[src/rtl/tff_count_ctrl.sv]
// Sequencer for the DE2 3-bit T-flip-flop counter: debounces the step/load keys,
// computes the toggle mask that moves q_fb to its next value and emits it for one cycle.
module tff_count_ctrl #(
   parameter int DEB_CYCLES = 16,
   parameter int AUTO_DIV   = 8
) (
   input  logic       CLOCK_50,
   input  logic       reset,
   input  logic       step_key_n,
   input  logic       load_key_n,
   input  logic [1:0] mode,
   input  logic [2:0] load_val,
   input  logic [2:0] q_fb,
   output logic [2:0] t_out,
   output logic       wrap,
   output logic       busy,
   output logic [1:0] dbg_state
);

   localparam int DW = $clog2(DEB_CYCLES + 1);
   localparam int PW = $clog2(AUTO_DIV);

   typedef enum logic [1:0] {S_IDLE = 2'd0, S_FIRE = 2'd1, S_SETTLE = 2'd2} state_t;

   // Index 0 is the step key, index 1 the load key.
   logic [1:0]    key_raw;
   logic [1:0]    sync1_q, sync2_q, level_q, armed_q, press_q;
   logic [DW-1:0] deb_cnt_q [2];
   logic [PW-1:0] presc_q;
   logic          auto_tick;
   state_t        state_q;
   logic [2:0]    t_out_q;
   logic          wrap_q, busy_q;

   assign key_raw = {load_key_n, step_key_n};

   // Synchronisers restart at "pressed" so a key held through reset must be released
   // (arming it) before any press can be reported.
   always_ff @(posedge CLOCK_50) begin
      if (reset) begin
         sync1_q <= '0;
         sync2_q <= '0;
         level_q <= '1;
         armed_q <= '0;
         press_q <= '0;
         for (int i = 0; i < 2; i++) deb_cnt_q[i] <= '0;
      end else begin
         sync1_q <= key_raw;
         sync2_q <= sync1_q;
         for (int i = 0; i < 2; i++) begin
            press_q[i] <= 1'b0;
            if (sync2_q[i]) armed_q[i] <= 1'b1;
            if (sync2_q[i] == level_q[i]) begin
               deb_cnt_q[i] <= '0;
            end else if (deb_cnt_q[i] == DW'(DEB_CYCLES - 1)) begin
               deb_cnt_q[i] <= '0;
               level_q[i]   <= sync2_q[i];
               press_q[i]   <= level_q[i] & armed_q[i];
            end else begin
               deb_cnt_q[i] <= deb_cnt_q[i] + DW'(1);
            end
         end
      end
   end

   always_ff @(posedge CLOCK_50) begin
      if (reset || mode != 2'b11)             presc_q <= '0;
      else if (presc_q == PW'(AUTO_DIV - 1)) presc_q <= '0;
      else                                   presc_q <= presc_q + PW'(1);
   end

   assign auto_tick = (mode == 2'b11) && (presc_q == PW'(AUTO_DIV - 1));

   // Gray successor: decode to binary, increment, re-encode.
   function automatic logic [2:0] next_val(input logic [1:0] m, input logic [2:0] q);
      logic [2:0] b, nb;
      b  = {q[2], q[2] ^ q[1], q[2] ^ q[1] ^ q[0]};
      nb = b + 3'd1;
      case (m)
         2'b01:   next_val = q - 3'd1;
         2'b10:   next_val = nb ^ (nb >> 1);
         default: next_val = q + 3'd1;
      endcase
   endfunction

   function automatic logic wraps(input logic [1:0] m, input logic [2:0] q);
      case (m)
         2'b01:   wraps = (q == 3'b000);
         2'b10:   wraps = (q == 3'b100);
         default: wraps = (q == 3'b111);
      endcase
   endfunction

   always_ff @(posedge CLOCK_50) begin
      if (reset) begin
         state_q <= S_IDLE;
         t_out_q <= '0;
         wrap_q  <= 1'b0;
         busy_q  <= 1'b0;
      end else begin
         case (state_q)
            S_IDLE: begin
               if (press_q[1]) begin
                  state_q <= S_FIRE;
                  t_out_q <= q_fb ^ load_val;
                  wrap_q  <= 1'b0;
                  busy_q  <= 1'b1;
               end else if ((press_q[0] && mode != 2'b11) || auto_tick) begin
                  state_q <= S_FIRE;
                  t_out_q <= q_fb ^ next_val(mode, q_fb);
                  wrap_q  <= wraps(mode, q_fb);
                  busy_q  <= 1'b1;
               end
            end
            S_FIRE: begin
               state_q <= S_SETTLE;
               t_out_q <= '0;
               wrap_q  <= 1'b0;
               busy_q  <= 1'b1;
            end
            S_SETTLE: begin
               state_q <= S_IDLE;
               busy_q  <= 1'b0;
            end
            default: begin
               state_q <= S_IDLE;
               t_out_q <= '0;
               wrap_q  <= 1'b0;
               busy_q  <= 1'b0;
            end
         endcase
      end
   end

   assign t_out     = t_out_q;
   assign wrap      = wrap_q;
   assign busy      = busy_q;
   assign dbg_state = state_q;

endmodule

[config.mk]
export PLATFORM = ihp-sg13g2
export DESIGN_NAME = tff_count_ctrl
export DESIGN_NICKNAME = d
export VERILOG_FILES = /design/src/rtl/tff_count_ctrl.sv
export SDC_FILE = /design/constraint.sdc
export NUM_CORES = 1
export LEC_CHECK = 0
export BUFFER_PORTS_ARGS = -buffer_cell sg13g2_buf_2
export CAP_MARGIN = 10
export CORE_MARGIN = 20
export CORE_UTILIZATION = 57
export DETAILED_ROUTE_END_ITERATION = 10
export PLACE_DENSITY = 0.79
export SYNTH_ARGS = -nofsm -noshare
export SYNTH_HDL_FRONTEND = slang
export SYNTH_SLANG_ARGS = --single-unit
[constraint.sdc]
create_clock -name CLOCK_50 -period 1.4 [get_ports CLOCK_50]
set_input_delay 0 -clock CLOCK_50 [delete_from_list [all_inputs] [get_ports CLOCK_50]]
set_output_delay 0 -clock CLOCK_50 [all_outputs]
set_load 0.02 [all_outputs]
==> summary.md, run 1 <==
| Metric | Value |
|---|---|
| Syn Inst Count | `166` |
| Maxcap violations | `0` |
| Drt initial violations | `76` |
| DRC viols | `0` |
| Yosys top cell by area | `dfrbpq_1` |
| Clock-pin transition on the worst setup and hold timing paths | `0.04 ns` |
| Crit path capture type | `flop` |
| Cts bufs inserted | `9` |
| Final worst-path cycle share | `82.6%` |
| Worst Path Arrival | `1.23 ns` |
| Maximum vdd drop | `6.01 mV` |
| Post-DRT Antenna Nets | `0` |
| Later-pin clock latency in the skew report | `0.21 ns` |
| CP startpoint kind | `flop` |
| Num ports | `19` |
| Pwr dens | `513 nW/µm²` |
| Port Buffers | `18` |
| Die width | `110 µm` |
| Footprint of the multi-input gates | `1240 µm²` |
| Initial core utilization | `62.7%` |
| RSZ-0062 raised after global routing | `no` |
| Die height | `110 µm` |
| Cell Area, Placed | `3190 µm²` |
| Metal4 wire length | `143 µm` |
| Normalized max-slew margin | `84.2%` |
| Top cells by count, synth | `dfrbpq_1, nor2_1, nand2_1, inv_1, nor3_1` |
| Clock Skew | `0.00354 ns` |
| CP peak stage delay | `0.34 ns` |
| Number of clock sinks | `30` |
| Crit path time final | `1.16 ns` |
| Vias in the first global route | `1209` |
| CP Class | `reg -> reg` |
| First drt pass iteration count | `4` |
| Count of final setup violators | `0` |
| Tapcells | `0` |
| Status | `completed` |
| Vias per inst | `5.36` |
| Max clock buf depth | `2` |
| Max H-tree Level | `3` |
| WL Metal2 | `2400 µm` |
| Hold Crit Class | `in -> reg` |
| Ranking of synthesized cells by area | `dfrbpq_1, nor2_1, xor2_1` |
| Fmax | `0.865 GHz` |
| Fin cells | `228` |
| Syn avg cell area | `16.9 µm²` |
| Pin count of the biggest net entering global routing | `9` |
| Max-slew violation count | `0` |
| Register Area | `1470 µm²` |
| Row count | `17` |
| Overflow after GRT | `0` |
| Initial antenna violation count | `0` |
| CTS tree | `done` |
| Nets | `240` |
| Area Growth Syn to Fin | `20.4%` |
| Placed Cells | `214` |
| Highest metal used | `Metal4` |
| Seq cells post-synth | `30` |
| Mapped cell area | `2810 µm²` |
| First-pass GRT wire length | `7090 µm` |
| FILL cells | `197` |
| LEAKAGE | `0.0873 µW` |
| Yosys top cell area share | `52.4%` |
| Worst path slowest cell | `a221oi_1` |
| Count of final hold-check violations | `0` |
| Drt wl/cell | `18.5 µm` |
| Ys flop type | `dfrbpq_1` |
| Critical Path RT | `1.47 ns` |
| GR Util All Layers | `5.27%` |
| Antenna cells | `0` |
| Setup Total Neg Slack | `0 ns` |
| Max-fanout violation count | `0` |
| Share of layout cells above drive strength 1 | `12.7%` |
| Sequential area share after synthesis | `52.4%` |
| CP Max Fanout | `6` |
| RePlAce Congestion | `0.474` |
| Metal3 WL post-DR | `1670 µm` |
| Slew @ Worst Pin | `0.396 ns` |
| Vias | `1222` |
| Yosys warns | `1` |
| Final WL | `4220 µm` |
| Final HPWL DP | `3280 µm` |
| Clock root buffer | `buf_4` |
| Post-synth cell types | `28` |
| Most frequent cell after synthesis | `dfrbpq_1` |
| Final Cell Area | `3380 µm²` |
| Core box area | `4470 µm²` |
| DIE AREA | `12100 µm²` |
| Post-CTS Setup Bufs | `0` |
| Critical path cell sequence | `and4_1, a221oi_1, or4_1, a21o_1, nand4_1` |
| Post_cts resized | `0` |
-- kinds of logic (layout without fill, tap and decap cells) --
family | Yosys count | in the layout | synth area share, %
buf+inv | 14 | 47 | 3.04
flops | 30 | 30 | 52.4
compound gates | 16 | 16 | 6.01
simple gates | 84 | 84 | 26.7
mux | 6 | 6 | 3.88
other cells | 1 | 30 | 0.259
xor+xnor | 15 | 15 | 7.76
-- critical path: cells and delay by family (launching register included) --
family / cells / cell delay (ns)
simple gates: 3 / 0.40
flops: 1 / 0.20
compound gates: 2 / 0.42
-- what timing repair did --
item                                   in CTS  in global routing
endpoints found under the hold margin       5                  0
setup endpoints to repair                   0                  0
hold buffers                                3                  0
-- cells in the final DEF (no fill, tap or decap), drive strengths merged, types with 4 or more instances in the layout --
master / Yosys / layout
a22oi: 4 / 4
buf: 5 / 33
dfrbpq: 30 / 30
inv: 9 / 11
mux2: 6 / 6
nand2: 12 / 12
nand2b: 4 / 4
nand3: 4 / 4
nand4: 8 / 8
nor2: 24 / 24
nor2b: 8 / 8
nor3: 9 / 9
o21ai: 6 / 6
or2: 5 / 5
tiehi: 1 / 30
xnor2: 7 / 7
xor2: 8 / 8
-- layer usage --
metal,track usage [%],vias up
Metal5,0,-
Metal4,0,0
Metal3,7.44,27
Metal2,14.6,514
Metal1,-,681
-- power by group --
group | internal, µW | total (µW) | switching [µW]
clock network | 239 | 432 | 193
logic | 51.2 | 112 | 61.0
registers | 1180 | 1190 | 12.3
-- flip-flops by register name (all words and copies together), names as in the netlist --
signal / flops
deb_cnt_q: 10
presc_q: 3
t_out: 3
armed_q: 2
dbg_state: 2
level_q: 2
press_q: 2
sync1_q: 2
sync2_q: 2
busy: 1
wrap: 1
-- path summary, 6_finish.rpt --
path	from	to	slack, ns	cells after the start
worst max-delay path	presc_q[0]$_SDFF_PP0_	t_out[1]$_SDFFE_PP0P_	0.24	5
worst min-delay path	mode[1]	presc_q[0]$_SDFF_PP0_	0.03	3
worst max register to register	presc_q[0]$_SDFF_PP0_	t_out[1]$_SDFFE_PP0P_	0.24	5
worst min register to register	sync1_q[0]$_SDFF_PP0_	sync2_q[0]$_SDFF_PP0_	0.27	1
-- stage by stage --
stage	hold slack (ns)	utilization (%)	worst slack [ns]	power (µW)
after global placement	0.157	71.2	0.326	1300
after floorplan	0.0901	-	0.396	1270
final	0.0305	75.5	0.244	1730
after CTS	0.0220	75.5	0.247	1750
after global routing	0.0228	75.5	0.171	1800
after detailed placement	0.156	71.2	0.261	1310
-- layout make-up --
| cell class | instances | area share, % |
|---|---|---|
| flip-flops and latches | 30 | 43.5 |
| multi-input cells | 121 | 36.8 |
| repair buffers | 27 | 7.58 |
| tie cells | 30 | 6.45 |
| clock buffers | 9 | 3.87 |
| inverters | 9 | 1.45 |
| clock inverters | 2 | 0.322 |
Power figures use the tool's default switching activity.
==> run 2: changes to the inputs <==
Settings changed: CORE_UTILIZATION 57 to 52, PLACE_DENSITY 0.79 to 0.76.
Clock period 1.4 ns to 1 ns, I/O delays scaled along.
==> run 2 against run 1 <==
Effect of this change: the run now ends with negative setup slack unresolved; critical path depth up 1; cell count rose by 6.1%; non-clock buffer count is 14 higher; first-iteration DRC count grew 21%; sequential power up 40%; routed wire length is 6.3% higher; setup slack lost 0.26 ns; critical endpoint unchanged; largest cell class unchanged; largest power group unchanged; highest routed layer unchanged.
==> summary.md, run 2 (synthesis gave the netlist of run 1 again) <==
| Metric | Value |
|---|---|
| Crit path time final | `1.02 ns` |
| Critical Path RT | `1.09 ns` |
| Slew @ Worst Pin | `0.175 ns` |
| Fin Hold WS | `0.0190 ns` |
| Hold Path Stages | `3` |
| LEAKAGE | `0.109 µW` |
| Number of clock sinks | `30` |
| Row count | `18` |
| Initial antenna violation count | `0` |
| Die width | `113 µm` |
| R2R depth | `6` |
| Share of layout cells above drive strength 1 | `14.0%` |
| Max H-tree Level | `3` |
| Port Buffers | `18` |
| RePlAce Congestion | `0.464` |
| CTS tree | `done` |
| Placed Cells | `225` |
| Clock Skew | `0.00439 ns` |
| Maximum vdd drop | `8.85 mV` |
| Failing checks | `negative setup slack` |
| Normalized max-slew margin | `93.0%` |
| Fin cells | `242` |
| Antenna cells | `0` |
| Count of final hold-check violations | `0` |
| Post-DRT Antenna Nets | `0` |
| Drt initial violations | `92` |
| RSZ-0062 raised after global routing | `yes` |
| DIE AREA | `12900 µm²` |
| DRC viols | `0` |
| Final WL | `4480 µm` |
| Status | `finished, violations left` |
| Max-slew violation count | `0` |
| Nets | `254` |
| Largest register FFs | `10` |
| Flop2flop setup slack | `-0.02 ns` |
| Final worst-path cycle share | `102%` |
| Num ports | `19` |
| Vias in the first global route | `1283` |
| Pwr dens | `698 nW/µm²` |
| Core box area | `4960 µm²` |
| First drt pass iteration count | `4` |
| Later-pin clock latency in the skew report | `0.21 ns` |
| Count of final setup violators | `2` |
| Hold Crit Class | `in -> reg` |
| Max clock buf depth | `2` |
| Maxcap violations | `0` |
| Vias per inst | `5.29` |
| Setup Total Neg Slack | `-0.0300 ns` |
| Most frequent cells in the layout | `dfrbpq_1, tiehi, nor2_1, buf_2, buf_1` |
| Final HPWL DP | `3370 µm` |
| Die height | `113 µm` |
| Area Growth Syn to Fin | `24.5%` |
| Hold path startpoint | `mode[0]` |
| Fmax | `0.979 GHz` |
| Max-fanout violation count | `0` |
| Worst Path Arrival | `1.11 ns` |
| Most flops, register | `deb_cnt_q` |
| Drt wl/cell | `18.5 µm` |
| Tapcells | `0` |
| CP startpoint kind | `flop` |
| Dpl ws | `-0.0207 ns` |
| CP Max Fanout | `5` |
| WHS Endpoint | `presc_q[0]$_SDFF_PP0_` |
| Pin count of the biggest net entering global routing | `9` |
| Clock-pin transition on the worst setup and hold timing paths | `0.03 ns` |
| Initial core utilization | `56.5%` |
| CP Class | `reg -> reg` |
| Vias | `1281` |
| Tot Pwr | `2440 µW` |
| Reg2reg start | `presc_q[0]$_SDFF_PP0_` |
| GR Util All Layers | `5.30%` |
| Cts bufs inserted | `9` |
| Overflow after GRT | `0` |
| Worst setup margin | `-0.0211 ns` |
| First-pass GRT wire length | `7420 µm` |
| FF-to-FF End | `t_out[1]$_SDFFE_PP0P_` |
| Clock root buffer | `buf_4` |
| Crit path capture type | `flop` |
[run 2: cell types whose count changed in the layout (fill, tap and decap cells not counted), sizes merged]
cell         delta
buf            +15
dlygate4sd3     -1
[run 2: how the worst max path moves through the flow]
| stage | start | end | cells past startpoint |
|---|---|---|---|
| after floorplan | presc_q[1]$_SDFF_PP0_ | t_out[1]$_SDFFE_PP0P_ | 5 |
| after global placement | presc_q[1]$_SDFF_PP0_ | t_out[1]$_SDFFE_PP0P_ | 6 |
| after detailed placement | presc_q[1]$_SDFF_PP0_ | t_out[2]$_SDFFE_PP0P_ | 6 |
| after CTS | presc_q[0]$_SDFF_PP0_ | t_out[1]$_SDFFE_PP0P_ | 6 |
| after global routing | presc_q[0]$_SDFF_PP0_ | t_out[1]$_SDFFE_PP0P_ | 6 |
| final | presc_q[0]$_SDFF_PP0_ | t_out[1]$_SDFFE_PP0P_ | 6 |
[run 2: final cells by class]
class / count / area (µm²)
timing repair buffer: 41 / 372
inverter: 9 / 49.0
clock buffer: 9 / 131
fill: 238 / 1470
sequential: 30 / 1470
clock inverter: 2 / 10.9
multi-input combinational: 121 / 1240
tie: 30 / 218
[run 2: where the power goes]
group          internal (µW)  switching (µW)
Sequential              1650            18.1
Clock                    334             273
Combinational           77.5            86.9
[run 2: critical path, stage by stage (launching register included)]
cell,delay (ns)
dfrbpq_1,0.19
and4_1,0.17
a221oi_1,0.07
buf_2,0.12
or4_1,0.19
a21o_1,0.11
nand4_1,0.04
[run 2: per-layer routing]
layer	vias up	wire, µm	global-route usage [%]
Metal1	709	-	-
Metal2	536	2520	14.8
Metal3	36	1790	7.36
Metal4	0	170	0
Metal5	-	0	0
[run 2: repair_timing]
action / CTS / global route
hold endpoints to repair: 2 / 0
pin swaps: 4 / 1
gates resized for setup: 0 / 0
setup endpoints to repair: 2 / 4
gates cloned: 0 / 0
hold buffers: 2 / 0
setup buffers: 3 / 1
[run 2: through the flow]
| step | area [µm²] | utilization, % |
|---|---|---|
| after floorplan | 3020 | - |
| after global placement | 3290 | 66.2 |
| after detailed placement | 3290 | 66.2 |
| after CTS | 3480 | 70.2 |
| after global routing | 3490 | 70.4 |
| final | 3490 | 70.4 |
==> run 3: changes to the inputs <==
Settings changed: BUFFER_PORTS_ARGS -buffer_cell sg13g2_buf_2 to default, CORE_UTILIZATION 52 to 55, DONT_BUFFER_PORTS from default to 1, PLACE_DENSITY 0.76 to 0.75.
==> run 3 against run 2 <==
Effect of this change: the run ends with negative hold slack, negative setup slack unresolved; routed wire length grew 4.1%; flip-flop and latch count is the same; global-route usage is 0.060 points higher; count of clock-buffer cells in the layout is the same; maximum frequency fell by 3.2%; total power is 0.74% lower; worst hold slack got worse by 0.029 ns; combinational power down 13%.
==> summary.md, run 3 (synthesis gave the netlist of run 1 again) <==
| Metric | Value |
|---|---|
| Status | `finished, violations left` |
| Failing checks | `negative hold slack, negative setup slack` |
| Die width | `111 µm` |
| Count of final setup violators | `3` |
| Final Cell Area | `3440 µm²` |
| FF-to-FF End | `t_out[2]$_SDFFE_PP0P_` |
| Flop2flop setup slack | `-0.05 ns` |
| Initial antenna violation count | `0` |
| Metal3 usage | `7.45%` |
| Pin count of the biggest net entering global routing | `17` |
| Overflow after GRT | `0` |
| Final WL | `4670 µm` |
| Vias in the first global route | `1186` |
| Row count | `18` |
| RePlAce Congestion | `0.476` |
| Cts bufs inserted | `9` |
| Worst setup margin | `-0.0549 ns` |
| Most flops, register | `deb_cnt_q` |
| DIE AREA | `12400 µm²` |
| Nets | `239` |
| CP endpoint | `t_out[2]$_SDFFE_PP0P_` |
| Grt peak-use layer | `Metal2` |
| Routing usage on Metal2 | `15.1%` |
| Setup Total Neg Slack | `-0.121 ns` |
| LEAKAGE | `0.108 µW` |
| Clock root buffer | `buf_4` |
| Vias per inst | `5.67` |
| Worst Path Arrival | `1.15 ns` |
| Worst Setup SP | `presc_q[0]$_SDFF_PP0_` |
| Count of final hold-check violations | `1` |
| Pwr dens | `704 nW/µm²` |
| Maxcap violations | `0` |
| Number of clock sinks | `30` |
| Clock Skew | `0.00318 ns` |
| Drt initial violations | `97` |
| Die height | `111 µm` |
| Post-route core utilization | `71.1%` |
| Max H-tree Level | `3` |
| Fmax | `0.948 GHz` |
| Crit path time final | `1.05 ns` |
| Initial core utilization | `58.0%` |
| GR Util All Layers | `5.36%` |
| Hold path startpoint | `q_fb[2]` |
| Critical Path RT | `1.10 ns` |
| Tapcells | `0` |
| Max-fanout violation count | `0` |
| Final HPWL DP | `3120 µm` |
| Metal4 usage | `0%` |
| Max clock buf depth | `2` |
| Tot Pwr | `2420 µW` |
| Slew @ Worst Pin | `0.177 ns` |
| Vias | `1287` |
| Later-pin clock latency in the skew report | `0.22 ns` |
| Drt wl/cell | `20.6 µm` |
| Cell Area, Placed | `3020 µm²` |
| Clock-pin transition on the worst setup and hold timing paths | `0.04 ns` |
| CTS tree | `done` |
| Largest register FFs | `10` |
| Area Growth Syn to Fin | `22.5%` |
| First-pass GRT wire length | `7110 µm` |
| Antenna cells | `0` |
| First drt pass iteration count | `4` |
| Reg2reg start | `presc_q[0]$_SDFF_PP0_` |
| Core box area | `4830 µm²` |
| Share of layout cells above drive strength 1 | `5.29%` |
| FILL cells | `222` |
| CP startpoint kind | `flop` |
| CP Class | `reg -> reg` |
| RSZ-0062 raised after global routing | `yes` |
| Normalized max-slew margin | `92.9%` |
| Final worst-path cycle share | `105%` |
| CP Max Fanout | `6` |
| Maximum vdd drop | `8.91 mV` |
| R2R depth | `7` |
| Port Buffers | `0` |
| Max-slew violation count | `0` |
| Crit path capture type | `flop` |
| Hold Crit Class | `in -> reg` |
| Fin Hold WS | `-0.00993 ns` |
| Most frequent cells in the layout | `dfrbpq_1, tiehi, nor2_1, dlygate4sd3_1` |
| DRC viols | `0` |
| Post-DRT Antenna Nets | `0` |
| Num ports | `19` |
run 3: cell types whose count changed in the layout (fill, tap and decap cells not counted), sizes merged:
cell         previous run  this run
dlygate4sd3             2        13
dlygate4sd2             0         1
buf                    48        21
run 3: worst min path at each step:
stage | end | slack [ns] | depth (start not counted)
finish | wrap$_SDFFE_PP0P_ | -0.01 | 3
detailed placement | sync2_q[1]$_SDFF_PP0_ | 0.07 | 1
floorplan | sync1_q[0]$_SDFF_PP0_ | 0.09 | 1
CTS | presc_q[2]$_SDFF_PP0_ | -0.16 | 1
global placement | sync2_q[1]$_SDFF_PP0_ | 0.06 | 1
global route | t_out[2]$_SDFFE_PP0P_ | 0.0004 | 3
run 3: final cells by class:
class                           instances  area, µm²  area share, %
Timing Repair Buffer                   26        316           9.19
Clock inverter                          2       10.9          0.317
Clock buffer                            9        131           3.80
Sequential cell                        30       1470           42.8
Multi-Input combinational cell        121       1240           36.2
Inverter                                9       49.0           1.43
Tie cell                               30        218           6.34
run 3: per-layer routing:
metal | part of all wire (%) | wire (µm)
Metal2 | 57 | 2660
Metal3 | 40 | 1850
Metal4 | 3.3 | 154
Metal5 | 0 | 0
run 3: critical path: stages, from the launching register on:
cell	delay, ns
dfrbpq_1	0.18
and4_1	0.16
a221oi_1	0.09
buf_2	0.13
buf_1	0.08
or3_1	0.15
a21o_1	0.11
nand4_1	0.04
run 3: power breakdown:
group	internal, µW	switching, µW
registers	1650	17.8
clock network	334	277
logic	79.4	63.9
total	2060	358
run 3: per-stage QoR:
stage,worst slack [ns],std cells
detailed placement,-0.0195,195
finish,-0.0549,227
global placement,0.0192,195
global route,-0.0994,227
floorplan,-0.00401,195
CTS,-0.00878,218
run 3: timing repair:
item / CTS / global route
endpoints found under the setup margin: 2 / 4
hold buffers: 9 / 5
gates resized for setup: 0 / 1
hold endpoints to repair: 24 / 9
setup buffers: 3 / 4
pin swaps: 2 / 7
